[src/rtl/plic_pkg.sv]
// Shared constants and FSM state type for the PLIC target-context scheduler.
package plic_pkg;

    localparam int IRQ_NUM    = 32;
    localparam int PRIO_WIDTH = 3;
    localparam int ID_WIDTH   = $clog2(IRQ_NUM);

    typedef enum logic {
        SCAN  = 1'b0,
        CLAIM = 1'b1
    } state_e;

endpackage

[src/rtl/plic_prio_cmp.sv]
// One step of the priority sweep: a qualified candidate replaces the running best
// only when strictly higher, so the lowest ID wins ties.
module plic_prio_cmp #(
    parameter int ID_WIDTH   = 5,
    parameter int PRIO_WIDTH = 3
) (
    input  logic                  cand_valid,
    input  logic [ID_WIDTH-1:0]   cand_id,
    input  logic [PRIO_WIDTH-1:0] cand_prio,
    input  logic [ID_WIDTH-1:0]   best_id,
    input  logic [PRIO_WIDTH-1:0] best_prio,
    output logic [ID_WIDTH-1:0]   new_id,
    output logic [PRIO_WIDTH-1:0] new_prio
);

    always_comb begin
        // NOTE: every output gets a default first so no path leaves it unassigned (no latch).
        new_id   = best_id;
        new_prio = best_prio;
        if (cand_valid && (cand_prio > best_prio)) begin
            new_id   = cand_id;
            new_prio = cand_prio;
        end
    end

endmodule

[src/rtl/plic_prio_scan.sv]
// Serial PLIC priority scheduler: sweeps sources 1..IRQ_NUM-1 one per clock,
// publishes the best pending+enabled source and sequences the claim handshake.
module plic_prio_scan #(
    parameter int IRQ_NUM    = plic_pkg::IRQ_NUM,
    parameter int PRIO_WIDTH = plic_pkg::PRIO_WIDTH,
    parameter int ID_WIDTH   = $clog2(IRQ_NUM)
) (
    input  logic                          clk_i,
    input  logic                          rst_i,
    input  logic [IRQ_NUM-1:0]            ip_i,
    input  logic [IRQ_NUM-1:0]            ie_i,
    input  logic [IRQ_NUM*PRIO_WIDTH-1:0] prio_i,
    input  logic [PRIO_WIDTH-1:0]         thold_i,
    input  logic                          claim_req_i,
    output logic                          claim_ack_o,
    output logic [ID_WIDTH-1:0]           claim_id_o,
    output logic [IRQ_NUM-1:0]            claim_clr_o,
    output logic [ID_WIDTH-1:0]           max_id_o,
    output logic [PRIO_WIDTH-1:0]         max_prio_o,
    output logic                          irq_o,
    output logic                          sweep_done_o
);

    import plic_pkg::*;

    state_e                state_q, state_d;
    logic [ID_WIDTH-1:0]   idx_q, best_id_q, max_id_q, claim_id_q, new_id;
    logic [PRIO_WIDTH-1:0] best_prio_q, max_prio_q, new_prio, cand_prio;
    logic                  sweep_done_q, cand_valid, last_idx, claim_take, max_live;

    always_comb begin
        cand_prio = '0;
        for (int i = 0; i < IRQ_NUM; i++) begin
            if (idx_q == ID_WIDTH'(i)) cand_prio = prio_i[i*PRIO_WIDTH +: PRIO_WIDTH];
        end
    end

    assign cand_valid = ip_i[idx_q] & ie_i[idx_q] & (cand_prio != '0);
    assign last_idx   = (idx_q == ID_WIDTH'(IRQ_NUM - 1));
    assign claim_take = (state_q == SCAN) && claim_req_i;
    // The claim only returns the latched winner if it is still pending and enabled.
    assign max_live   = (max_id_q != '0) && ip_i[max_id_q] && ie_i[max_id_q];

    plic_prio_cmp #(
        .ID_WIDTH   (ID_WIDTH),
        .PRIO_WIDTH (PRIO_WIDTH)
    ) u_cmp (
        .cand_valid (cand_valid),
        .cand_id    (idx_q),
        .cand_prio  (cand_prio),
        .best_id    (best_id_q),
        .best_prio  (best_prio_q),
        .new_id     (new_id),
        .new_prio   (new_prio)
    );

    always_ff @(posedge clk_i) begin
        // NOTE: sequential state uses non-blocking assignments so every register samples pre-edge values.
        if (rst_i) state_q <= SCAN;
        else       state_q <= state_d;
    end

    always_comb begin
        state_d = state_q;
        case (state_q)
            SCAN:    if (claim_req_i) state_d = CLAIM;
            CLAIM:   state_d = SCAN;
            default: state_d = SCAN;
        endcase
    end

    always_comb begin
        claim_ack_o = (state_q == CLAIM);
        claim_id_o  = claim_ack_o ? claim_id_q : '0;
        claim_clr_o = '0;
        if (claim_ack_o && (claim_id_q != '0)) claim_clr_o[claim_id_q] = 1'b1;
    end

    // Entering or sitting in CLAIM drops the in-flight sweep and the published
    // winner, so irq_o stays low until a complete fresh sweep lands.
    always_ff @(posedge clk_i) begin
        if (rst_i) begin
            idx_q        <= ID_WIDTH'(1);
            best_id_q    <= '0;
            best_prio_q  <= '0;
            max_id_q     <= '0;
            max_prio_q   <= '0;
            claim_id_q   <= '0;
            sweep_done_q <= 1'b0;
        end else if (claim_take || (state_q == CLAIM)) begin
            if (claim_take) claim_id_q <= max_live ? max_id_q : '0;
            idx_q        <= ID_WIDTH'(1);
            best_id_q    <= '0;
            best_prio_q  <= '0;
            max_id_q     <= '0;
            max_prio_q   <= '0;
            sweep_done_q <= 1'b0;
        end else if (last_idx) begin
            max_id_q     <= new_id;
            max_prio_q   <= new_prio;
            best_id_q    <= '0;
            best_prio_q  <= '0;
            idx_q        <= ID_WIDTH'(1);
            sweep_done_q <= 1'b1;
        end else begin
            best_id_q    <= new_id;
            best_prio_q  <= new_prio;
            idx_q        <= idx_q + ID_WIDTH'(1);
            sweep_done_q <= 1'b0;
        end
    end

    assign max_id_o     = max_id_q;
    assign max_prio_o   = max_prio_q;
    assign irq_o        = (max_prio_q > thold_i);
    assign sweep_done_o = sweep_done_q;

endmodule

[config.mk]
export PLATFORM = ihp-sg13g2
export DESIGN_NAME = plic_prio_scan
export DESIGN_NICKNAME = d
export VERILOG_FILES = /design/src/rtl/plic_pkg.sv /design/src/rtl/plic_prio_cmp.sv /design/src/rtl/plic_prio_scan.sv
export SDC_FILE = /design/constraint.sdc
export NUM_CORES = 1
export LEC_CHECK = 0
export BUFFER_PORTS_ARGS = -buffer_cell sg13g2_buf_2
export CAP_MARGIN = 25
export CORE_ASPECT_RATIO = 0.6
export CORE_UTILIZATION = 44
export DETAILED_ROUTE_END_ITERATION = 10
export PLACE_DENSITY = 0.79
export REMOVE_ABC_BUFFERS = 1
export SYNTH_ARGS = -nofsm -noshare
export SYNTH_HDL_FRONTEND = slang
export SYNTH_SLANG_ARGS = --single-unit
[constraint.sdc]
create_clock -name clk_i -period 1.7 [get_ports clk_i]
set_input_delay 0.085 -clock clk_i [delete_from_list [all_inputs] [get_ports clk_i]]
set_output_delay 0.085 -clock clk_i [all_outputs]
set_load 0.03 [all_outputs]
==> results.sh, run 1 <==
export IMPL_status="complete, but fails checks"
export IMPL_violations="setup timing"
export IMPL_syn2layout_area_growth_pct=43.70
export IMPL_h_tree_depth=2
export IMPL_hold_viol=0
export IMPL_crit_fanout=7
export IMPL_clk_pin_slew_worst_paths_ns=0.03
export IMPL_synth_top_area_cell="dfrbpq_1"
export IMPL_arrival_ns=2.03
export IMPL_ys_top_cells_by_area="dfrbpq_1, mux4_1, nor2_1"
export IMPL_grt_pass1_wl_mm=32.80
export IMPL_clockRootBuffer="buf_8"
export IMPL_coreArea_um2=14150
export IMPL_synth_cell_types=39
export IMPL_post_drt_wl_per_cell_um=28.27
export IMPL_crit_path_start_kind="flip-flop"
export IMPL_fp_dieW_um=191.5
export IMPL_cts_tree="built"
export IMPL_period_share_pct=117.8
export IMPL_cts_sinks=28
export IMPL_vias=4736
export IMPL_min_path_type="in -> reg"
export IMPL_finalSetupViolations=14
export IMPL_insertion_delay_ns=0.15
export IMPL_routed_via_density=5.905
export IMPL_ys_ff_latch=28
export IMPL_yosysMostFrequentCell="nor2_1"
export IMPL_end_kind="flip-flop"
export IMPL_synth_top_area_share_pct=21.22
export IMPL_irDropWorstVdd_mv=3.701
export IMPL_synth_area_per_cell_um2=13.55
export IMPL_dp_hpwl_mm=19.27
export IMPL_slew_headroom_pct=82.91
export IMPL_drt_initial_drc_count=366
export IMPL_dieArea_um2=24680
export IMPL_synth_ff_type="dfrbpq_1"
export IMPL_nWellTaps=0
export IMPL_grt_overflow=0
export IMPL_yosysWarnings=1
export IMPL_antenna_cells=0
export IMPL_required_ns=1.73
export IMPL_final_setup_tns_ns=-3.555
export IMPL_start_util_pct=45.68
export IMPL_synth_commonest_cells="nor2_1, nand2_1, nand3_1"
export IMPL_ant_nets=0
export IMPL_row_count=24
export IMPL_layout_min_cycle_time_ns=2.003
export IMPL_cts_buffer_depth=2
export IMPL_syn_area_um2=6465
export IMPL_powerDensity_nw_per_um2=190.2
export IMPL_numCtsBuffers=5
export IMPL_fmax_ghz=0.4993
export IMPL_syn_inst=477
export IMPL_grt_pass1_vias=4673
export IMPL_grt_start_max_net_pins=9
export IMPL_rsz0062_at_grt="yes"
export IMPL_drive_above_1_share_pct=37.53
export IMPL_ys_seq_area_share_pct=21.22
export IMPL_routed_wl_mm=22.67
export IMPL_io_buffers=212
export IMPL_die_h_um=128.9
export IMPL_antenna_found_initial=0
export IMPL_worst_hold_slack_ns=0.1220
export IMPL_power_leakage_nw=366.3
export IMPL_p_total_mw=1.767
export IMPL_num_io_pins=214
export IMPL_slew_viol_final=0
export IMPL_drc=0
export IMPL_place_congestion=0.5674
export IMPL_firstDrtPassIters=5
export IMPL_post_route_util_pct=65.64
export IMPL_track_usage_pct=11.67
export IMPL_nNetsFinal=970
export IMPL_worst_pin_slew_ns=0.4285
export IMPL_skew_ns=0.003275
export IMPL_drv_fanout=0
export IMPL_cap_violations=0
export IMPL_fin_ws_ns=-0.3028
export IMPL_timing_worst_setup_path_type="reg -> reg"
==> worst paths after layout <==
check	end	start	cells after the start	slack (ns)
worst min register to register	max_prio_o[1]	max_prio_o[1]	1	0.34
worst max-delay path	best_id_q[1]	idx_q[0]	12	-0.30
worst min-delay path	claim_id_q[1]	rst_i	2	0.12
worst max register to register	best_id_q[1]	idx_q[0]	12	-0.30
==> repair_timing <==
| action | in CTS | in global routing |
|---|---|---|
| gates resized for setup | 21 | 20 |
| setup endpoints to repair | 16 | 16 |
| setup buffers | 10 | 14 |
| pin swaps | 9 | 16 |
| cloned | 0 | 0 |
| hold endpoints to repair | 0 | 0 |
| hold buffers | 0 | 0 |
==> worst max-delay path, stage by stage, from the launching register on <==
cell      delay (ns)
dfrbpq_1        0.19
buf_8           0.09
mux2_2          0.18
nand3_1         0.05
nand4_1         0.13
or4_1           0.29
nor4_2          0.16
buf_2           0.13
nor4_2          0.05
nor4_2          0.17
or2_1           0.16
buf_8           0.11
mux2_2          0.17
==> sequential cells by signal, summed over array words and instances, names as in the netlist <==
name          cells
best_id_q         5
claim_id_q        5
idx_q             5
max_id_o          5
best_prio_q       3
max_prio_o        3
claim_ack_o       1
sweep_done_o      1
==> cell type report <==
cell class / instances / area, um2
clock buffers: 5 / 117.9
repair buffers: 336 / 3157
flip-flops and latches: 28 / 1377
multi-input cells: 388 / 4327
tie cells: 29 / 210.5
fillers: 740 / 4863
inverters: 16 / 99.79
==> routing by layer <==
| layer | wire length [um] | global-route usage (%) | vias up |
|---|---|---|---|
| Metal1 | - | - | 2350 |
| Metal2 | 10690 | 27.51 | 2163 |
| Metal3 | 10940 | 19.87 | 221 |
| Metal4 | 1033 | 0.2265 | 2 |
| Metal5 | 11 | 0 | - |
==> through the flow <==
stage | std cells | area, um2 | setup slack [ns]
after global placement | 782 | 8818 | -0.1641
final | 802 | 9290 | -0.3028
after detailed placement | 782 | 8818 | -0.2311
after CTS | 792 | 9061 | -0.2086
after floorplan | 461 | 5929 | -0.5661
after global routing | 802 | 9290 | -0.3827
==> power breakdown <==
part,internal [mW],switching [mW]
clock network,0.218,0.160
registers,0.900,0.00522
logic,0.275,0.209
total,1.39,0.374
==> logic make-up (layout without fill, tap and decap cells) <==
group	Yosys count	after routing	share of synthesized area, %
AOI/OAI and AO/OA	91	91	14.31
xor gates and xnor gates	3	3	0.6736
buffers and inverters	59	357	12.83
DFF	28	28	21.22
muxes	39	39	15.24
other	2	29	0.2245
and+or+nand+nor	255	255	35.51
==> cells in the final DEF (no fill, tap or decap), types with 7 or more instances in the layout <==
cell        n
buf_2     233
buf_1      81
nor2_1     62
nand2_1    39
nand3_1    36
o21ai_1    32
and2_1     29
tiehi      28
a21oi_1    25
dfrbpq_1   25
buf_8      20
mux2_1     16
nor2b_1    14
nand4_1    14
mux4_1     13
a22oi_1    12
inv_1      11
a221oi_1   11
nor3_1     10
mux2_2     10
nand2b_1    9
nand3b_1    9
buf_4       7
Power figures use the tool's default switching activity.
==> run 2, diff against run 1 <==
- RECOVER_POWER: not set -> 100
==> results.sh, run 2 (same netlist as run 1, synthesis figures left out) <==
export IMPL_ff2ff_setup_slack_ns=-0.30
export IMPL_grt_pass1_vias=4673
export IMPL_nWellTaps=0
export IMPL_grt_overflow=0
export IMPL_drc=0
export IMPL_reg2reg_to="best_id_q[1]"
export IMPL_coreArea_um2=14150
export IMPL_period_share_pct=117.8
export IMPL_skew_ns=0.003542
export IMPL_worst_pin_slew_ns=0.4287
export IMPL_cp_slowest_cell="or4_1"
export IMPL_dieArea_um2=24680
export IMPL_end_kind="flip-flop"
export IMPL_holdPathStages=2
export IMPL_nNetsFinal=970
export IMPL_numCtsBuffers=5
export IMPL_drive_above_1_share_pct=35.66
export IMPL_arrival_ns=2.03
export IMPL_antenna_cells=0
export IMPL_postPlaceCellArea_um2=8818
export IMPL_clk_pin_slew_worst_paths_ns=0.03
export IMPL_cap_violations=0
export IMPL_syn2layout_area_growth_pct=43.28
export IMPL_h_tree_depth=2
export IMPL_die_h_um=128.9
export IMPL_fin_ws_ns=-0.3026
export IMPL_clockRootBuffer="buf_8"
export IMPL_crit_buf_inv=4
export IMPL_routed_wl_mm=22.65
export IMPL_start_util_pct=45.68
export IMPL_num_io_pins=214
export IMPL_cts_buffer_depth=2
export IMPL_slew_viol_final=0
export IMPL_io_buffers=212
export IMPL_min_path_type="in -> reg"
export IMPL_drv_fanout=0
export IMPL_layout_commonest_cell="buf_2"
export IMPL_finalSetupViolations=14
export IMPL_powerDensity_nw_per_um2=190.4
export IMPL_fmax_ghz=0.4994
export IMPL_max_stage_delay_ns=0.29
export IMPL_irDropWorstVdd_mv=3.782
export IMPL_vias=4743
export IMPL_crit_path_start_kind="flip-flop"
export IMPL_grtUsagemetal3_pct=19.87
export IMPL_violations="setup timing"
export IMPL_drt_initial_drc_count=371
export IMPL_antenna_found_initial=0
export IMPL_required_ns=1.73
export IMPL_post_drt_wl_per_cell_um=28.25
export IMPL_rr_startpoint="idx_q[0]"
export IMPL_metal2_usage_pct=27.51
export IMPL_ant_nets=0
export IMPL_critPathLaunch="idx_q[0]"
export IMPL_grt_start_max_net_pins=9
export IMPL_grt_use_metal4_pct=0.2265
export IMPL_timing_worst_setup_path_type="reg -> reg"
export IMPL_track_usage_pct=11.67
export IMPL_crit_fanout=7
export IMPL_status="complete, but fails checks"
export IMPL_slew_headroom_pct=82.90
export IMPL_grt_pass1_wl_mm=32.80
export IMPL_cp_top_family="simple AND/OR/NAND/NOR gates"
export IMPL_insertion_delay_ns=0.15
export IMPL_r2r_cells=13
export IMPL_final_cell_mix="buf_2, buf_1, nor2_1"
export IMPL_power_leakage_nw=365.4
export IMPL_endpoint="best_id_q[1]"
export IMPL_dp_hpwl_mm=19.27
export IMPL_cts_sinks=28
export IMPL_fp_dieW_um=191.5
export IMPL_firstDrtPassIters=5
export IMPL_place_congestion=0.5674
export IMPL_hold_viol=0
export IMPL_routed_via_density=5.914
export IMPL_crit_cells=13
export IMPL_cp_cell_sequence="buf_8 -> buf_8 -> nor2b_2 -> nand4_1 -> nand4_1 -> or4_1 -> nor4_2 -> buf_2 -> nor4_2 -> nor4_2 -> or2_1 -> buf_8 -> mux2_2"
export IMPL_row_count=24
export IMPL_cts_tree="built"
export IMPL_layout_min_cycle_time_ns=2.003
export IMPL_fin_area_um2=9263
export IMPL_worst_hold_slack_ns=0.1222
export IMPL_rsz0062_at_grt="yes"
export IMPL_busiest_layer="Metal2"
run 2: what timing repair did:
action / 4_1_cts / 5_1_grt
resized for setup: 21 / 20
setup buffers: 10 / 14
pin swaps: 9 / 16
setup endpoints to repair: 16 / 16
hold buffers: 0 / 0
run 2: power breakdown:
| group | switching [mW] | internal (mW) | total [mW] |
|---|---|---|---|
| Clock | 0.156 | 0.217 | 0.374 |
| Sequential | 0.00513 | 0.900 | 0.905 |
| Combinational | 0.210 | 0.274 | 0.484 |
| Total | 0.371 | 1.39 | 1.76 |
run 2: routing by layer:
metal	vias up	wire length (um)
Metal1	2351	-
Metal2	2191	10740
Metal3	201	10950
Metal4	0	958
Metal5	-	0
run 2: worst min-delay path by stage:
stage          startpoint       endpoint  slack [ns]
3_5_place_dp        rst_i  claim_id_q[1]        0.27
2_1_floorplan       rst_i    claim_ack_o        0.14
3_3_place_gp        rst_i  claim_id_q[0]        0.27
5_1_grt             rst_i  claim_id_q[1]        0.12
6_report            rst_i  claim_id_q[1]        0.12
4_1_cts             rst_i  claim_id_q[1]        0.11
run 2: worst reg2reg max path: stages, from the launching register on:
cell and delay (ns):
dfrbpq_1 0.18, buf_8 0.09, buf_8 0.08, nor2b_2 0.10, nand4_1 0.05, nand4_1 0.14
or4_1 0.29, nor4_2 0.16, buf_2 0.13, nor4_2 0.05, nor4_2 0.16, or2_1 0.16
buf_8 0.11, mux2_2 0.17
run 2: cell type report:
| type | instances | area, um2 |
|---|---|---|
| sequential | 28 | 1377 |
| inverter | 16 | 99.79 |
| clock buffer | 5 | 117.9 |
| tie | 29 | 210.5 |
| multi-input combinational | 388 | 4327 |
| timing repair buffer | 336 | 3130 |
| fill | 751 | 4890 |
run 2: per-stage QoR:
step	std cells	power, mW	setup TNS (ns)	utilization (%)	worst slack, ns
2_1_floorplan	461	1.110	-6.948	-	-0.5661
3_3_place_gp	782	1.332	-1.719	62.31	-0.1641
3_5_place_dp	782	1.344	-2.621	62.31	-0.2311
4_1_cts	792	1.727	-2.267	64.03	-0.2086
5_1_grt	802	1.827	-4.798	65.45	-0.3827
6_report	802	1.763	-3.564	65.45	-0.3026
==> run 3, diff against run 2 <==
- PLACE_DENSITY: 0.79 -> 0.76
- RECOVER_POWER: 100 -> not set
==> results.sh, run 3 (same netlist as run 1, synthesis figures left out) <==
export IMPL_status="complete, but fails checks"
export IMPL_violations="setup timing"
export IMPL_io_buffers=212
export IMPL_h_tree_depth=2
export IMPL_skew_ns=0.002593
export IMPL_grt_start_max_net_pins=9
export IMPL_nFillCells=754
export IMPL_final_cell_mix="buf_2, buf_1, nor2_1"
export IMPL_arrival_ns=2.00
export IMPL_crit_path_start_kind="flip-flop"
export IMPL_cts_buffer_depth=2
export IMPL_slew_viol_final=0
export IMPL_min_path_type="in -> reg"
export IMPL_irDropWorstVdd_mv=3.169
export IMPL_fmax_ghz=0.5058
export IMPL_powerDensity_nw_per_um2=191.5
export IMPL_clockRootBuffer="buf_8"
export IMPL_period_share_pct=116.3
export IMPL_routed_wl_metal3_mm=10.80
export IMPL_crit_fanout=6
export IMPL_slew_headroom_pct=83.69
export IMPL_routed_via_density=5.918
export IMPL_fp_dieW_um=191.5
export IMPL_hold_viol=0
export IMPL_timing_worst_setup_path_type="reg -> reg"
export IMPL_numCtsBuffers=5
export IMPL_finalSetupViolations=14
export IMPL_cap_violations=0
export IMPL_start_util_pct=45.68
export IMPL_final_setup_tns_ns=-3.111
export IMPL_grt_pass1_wl_mm=32.90
export IMPL_dp_slack_ns=-0.2654
export IMPL_grt_overflow=0
export IMPL_nWellTaps=0
export IMPL_layout_area_seq_um2=1379
export IMPL_rsz0062_at_grt="yes"
export IMPL_cts_sinks=28
export IMPL_max_stage_delay_ns=0.26
export IMPL_ant_nets=0
export IMPL_crit_buf_inv=2
export IMPL_nNetsFinal=956
export IMPL_layout_commonest_cell="buf_2"
export IMPL_vias=4663
export IMPL_drc=0
export IMPL_cp_slowest_cell="or4_1"
export IMPL_crit_top_cell="nor4_2"
export IMPL_drt_initial_drc_count=398
export IMPL_worst_pin_slew_ns=0.4089
export IMPL_antenna_cells=0
export IMPL_required_ns=1.72
export IMPL_insertion_delay_ns=0.14
export IMPL_end_kind="flip-flop"
export IMPL_drv_fanout=0
export IMPL_cts_tree="built"
export IMPL_layout_min_cycle_time_ns=1.977
export IMPL_firstDrtPassIters=4
export IMPL_num_io_pins=214
export IMPL_die_h_um=128.9
export IMPL_multi_input_area_um2=4316
export IMPL_track_usage_pct=11.61
export IMPL_cp_cell_sequence="buf_8 -> mux2_1 -> nand3_1 -> nand4_1 -> or4_1 -> nor4_2 -> nor4_2 -> nor4_2 -> or2_1 -> buf_2 -> mux2_2"
export IMPL_grt_pass1_vias=4694
export IMPL_dr_wl_metal4_mm=1.050
export IMPL_dp_hpwl_mm=19.29
export IMPL_power_leakage_nw=375.4
export IMPL_clk_pin_slew_worst_paths_ns=0.03
export IMPL_antenna_found_initial=0
export IMPL_fin_ws_ns=-0.2770
export IMPL_syn2layout_area_growth_pct=41.54
export IMPL_post_drt_wl_per_cell_um=28.46
export IMPL_drive_above_1_share_pct=36.68
export IMPL_cp_top_family="simple AND/OR/NAND/NOR gates"
export IMPL_coreArea_um2=14150
export IMPL_place_congestion=0.5747
export IMPL_row_count=24
export IMPL_routed_wl_mm=22.43
export IMPL_dieArea_um2=24680
export IMPL_wl_metal2_mm=10.57
run 3: path summary, 6_finish.rpt:
path | startpoint | to | slack (ns) | cells after the start
hold reg to reg | claim_id_q[4] | claim_id_q[4] | 0.34 | 2
hold / removal | rst_i | claim_id_q[0] | 0.13 | 2
setup / recovery | idx_q[2] | best_prio_q[1] | -0.28 | 11
setup reg to reg | idx_q[2] | best_prio_q[1] | -0.28 | 11
run 3: report_power, final:
part	internal, mW	switching, mW
registers	0.900	0.00523
logic	0.271	0.208
clock network	0.217	0.151
run 3: final cells by class:
type                       instances  area share [%]
multi-input combinational        388           47.17
timing repair buffer             322           33.08
sequential                        28           15.07
tie                               29           2.300
clock buffer                       5           1.289
inverter                          16           1.091
run 3: through the flow:
step                      hold slack, ns  instances  power, mW  area (um2)  util (%)
after floorplan                   0.1409        461      1.110        5929         -
after CTS                         0.1204        787      1.737        9088     64.22
final                             0.1289        788      1.753        9150     64.65
after global routing              0.1250        788      1.814        9150     64.65
after detailed placement          0.2755        775      1.343        8787     62.09
after global placement            0.2644        775      1.331        8787     62.09
run 3: timing repair:
action / CTS / global route
resized for setup: 20 / 10
cloned: 0 / 0
setup buffers: 12 / 4
hold buffers: 0 / 0
endpoints found under the setup margin: 16 / 16
pin swaps: 6 / 7
run 3: worst reg2reg max path: stages (launching register included):
cell	delay, ns
dfrbpq_2	0.24
buf_8	0.10
mux2_1	0.16
nand3_1	0.06
nand4_1	0.13
or4_1	0.26
nor4_2	0.23
nor4_2	0.08
nor4_2	0.17
or2_1	0.13
buf_2	0.11
mux2_2	0.18
run 3: per-layer routing:
| layer | vias to the layer above | track usage, % | part of all wire [%] |
|---|---|---|---|
| Metal5 | - | 0 | 0 |
| Metal2 | 2123 | 27.00 | 47 |
| Metal1 | 2327 | - | - |
| Metal4 | 0 | 0.4720 | 4.7 |
| Metal3 | 213 | 19.85 | 48 |
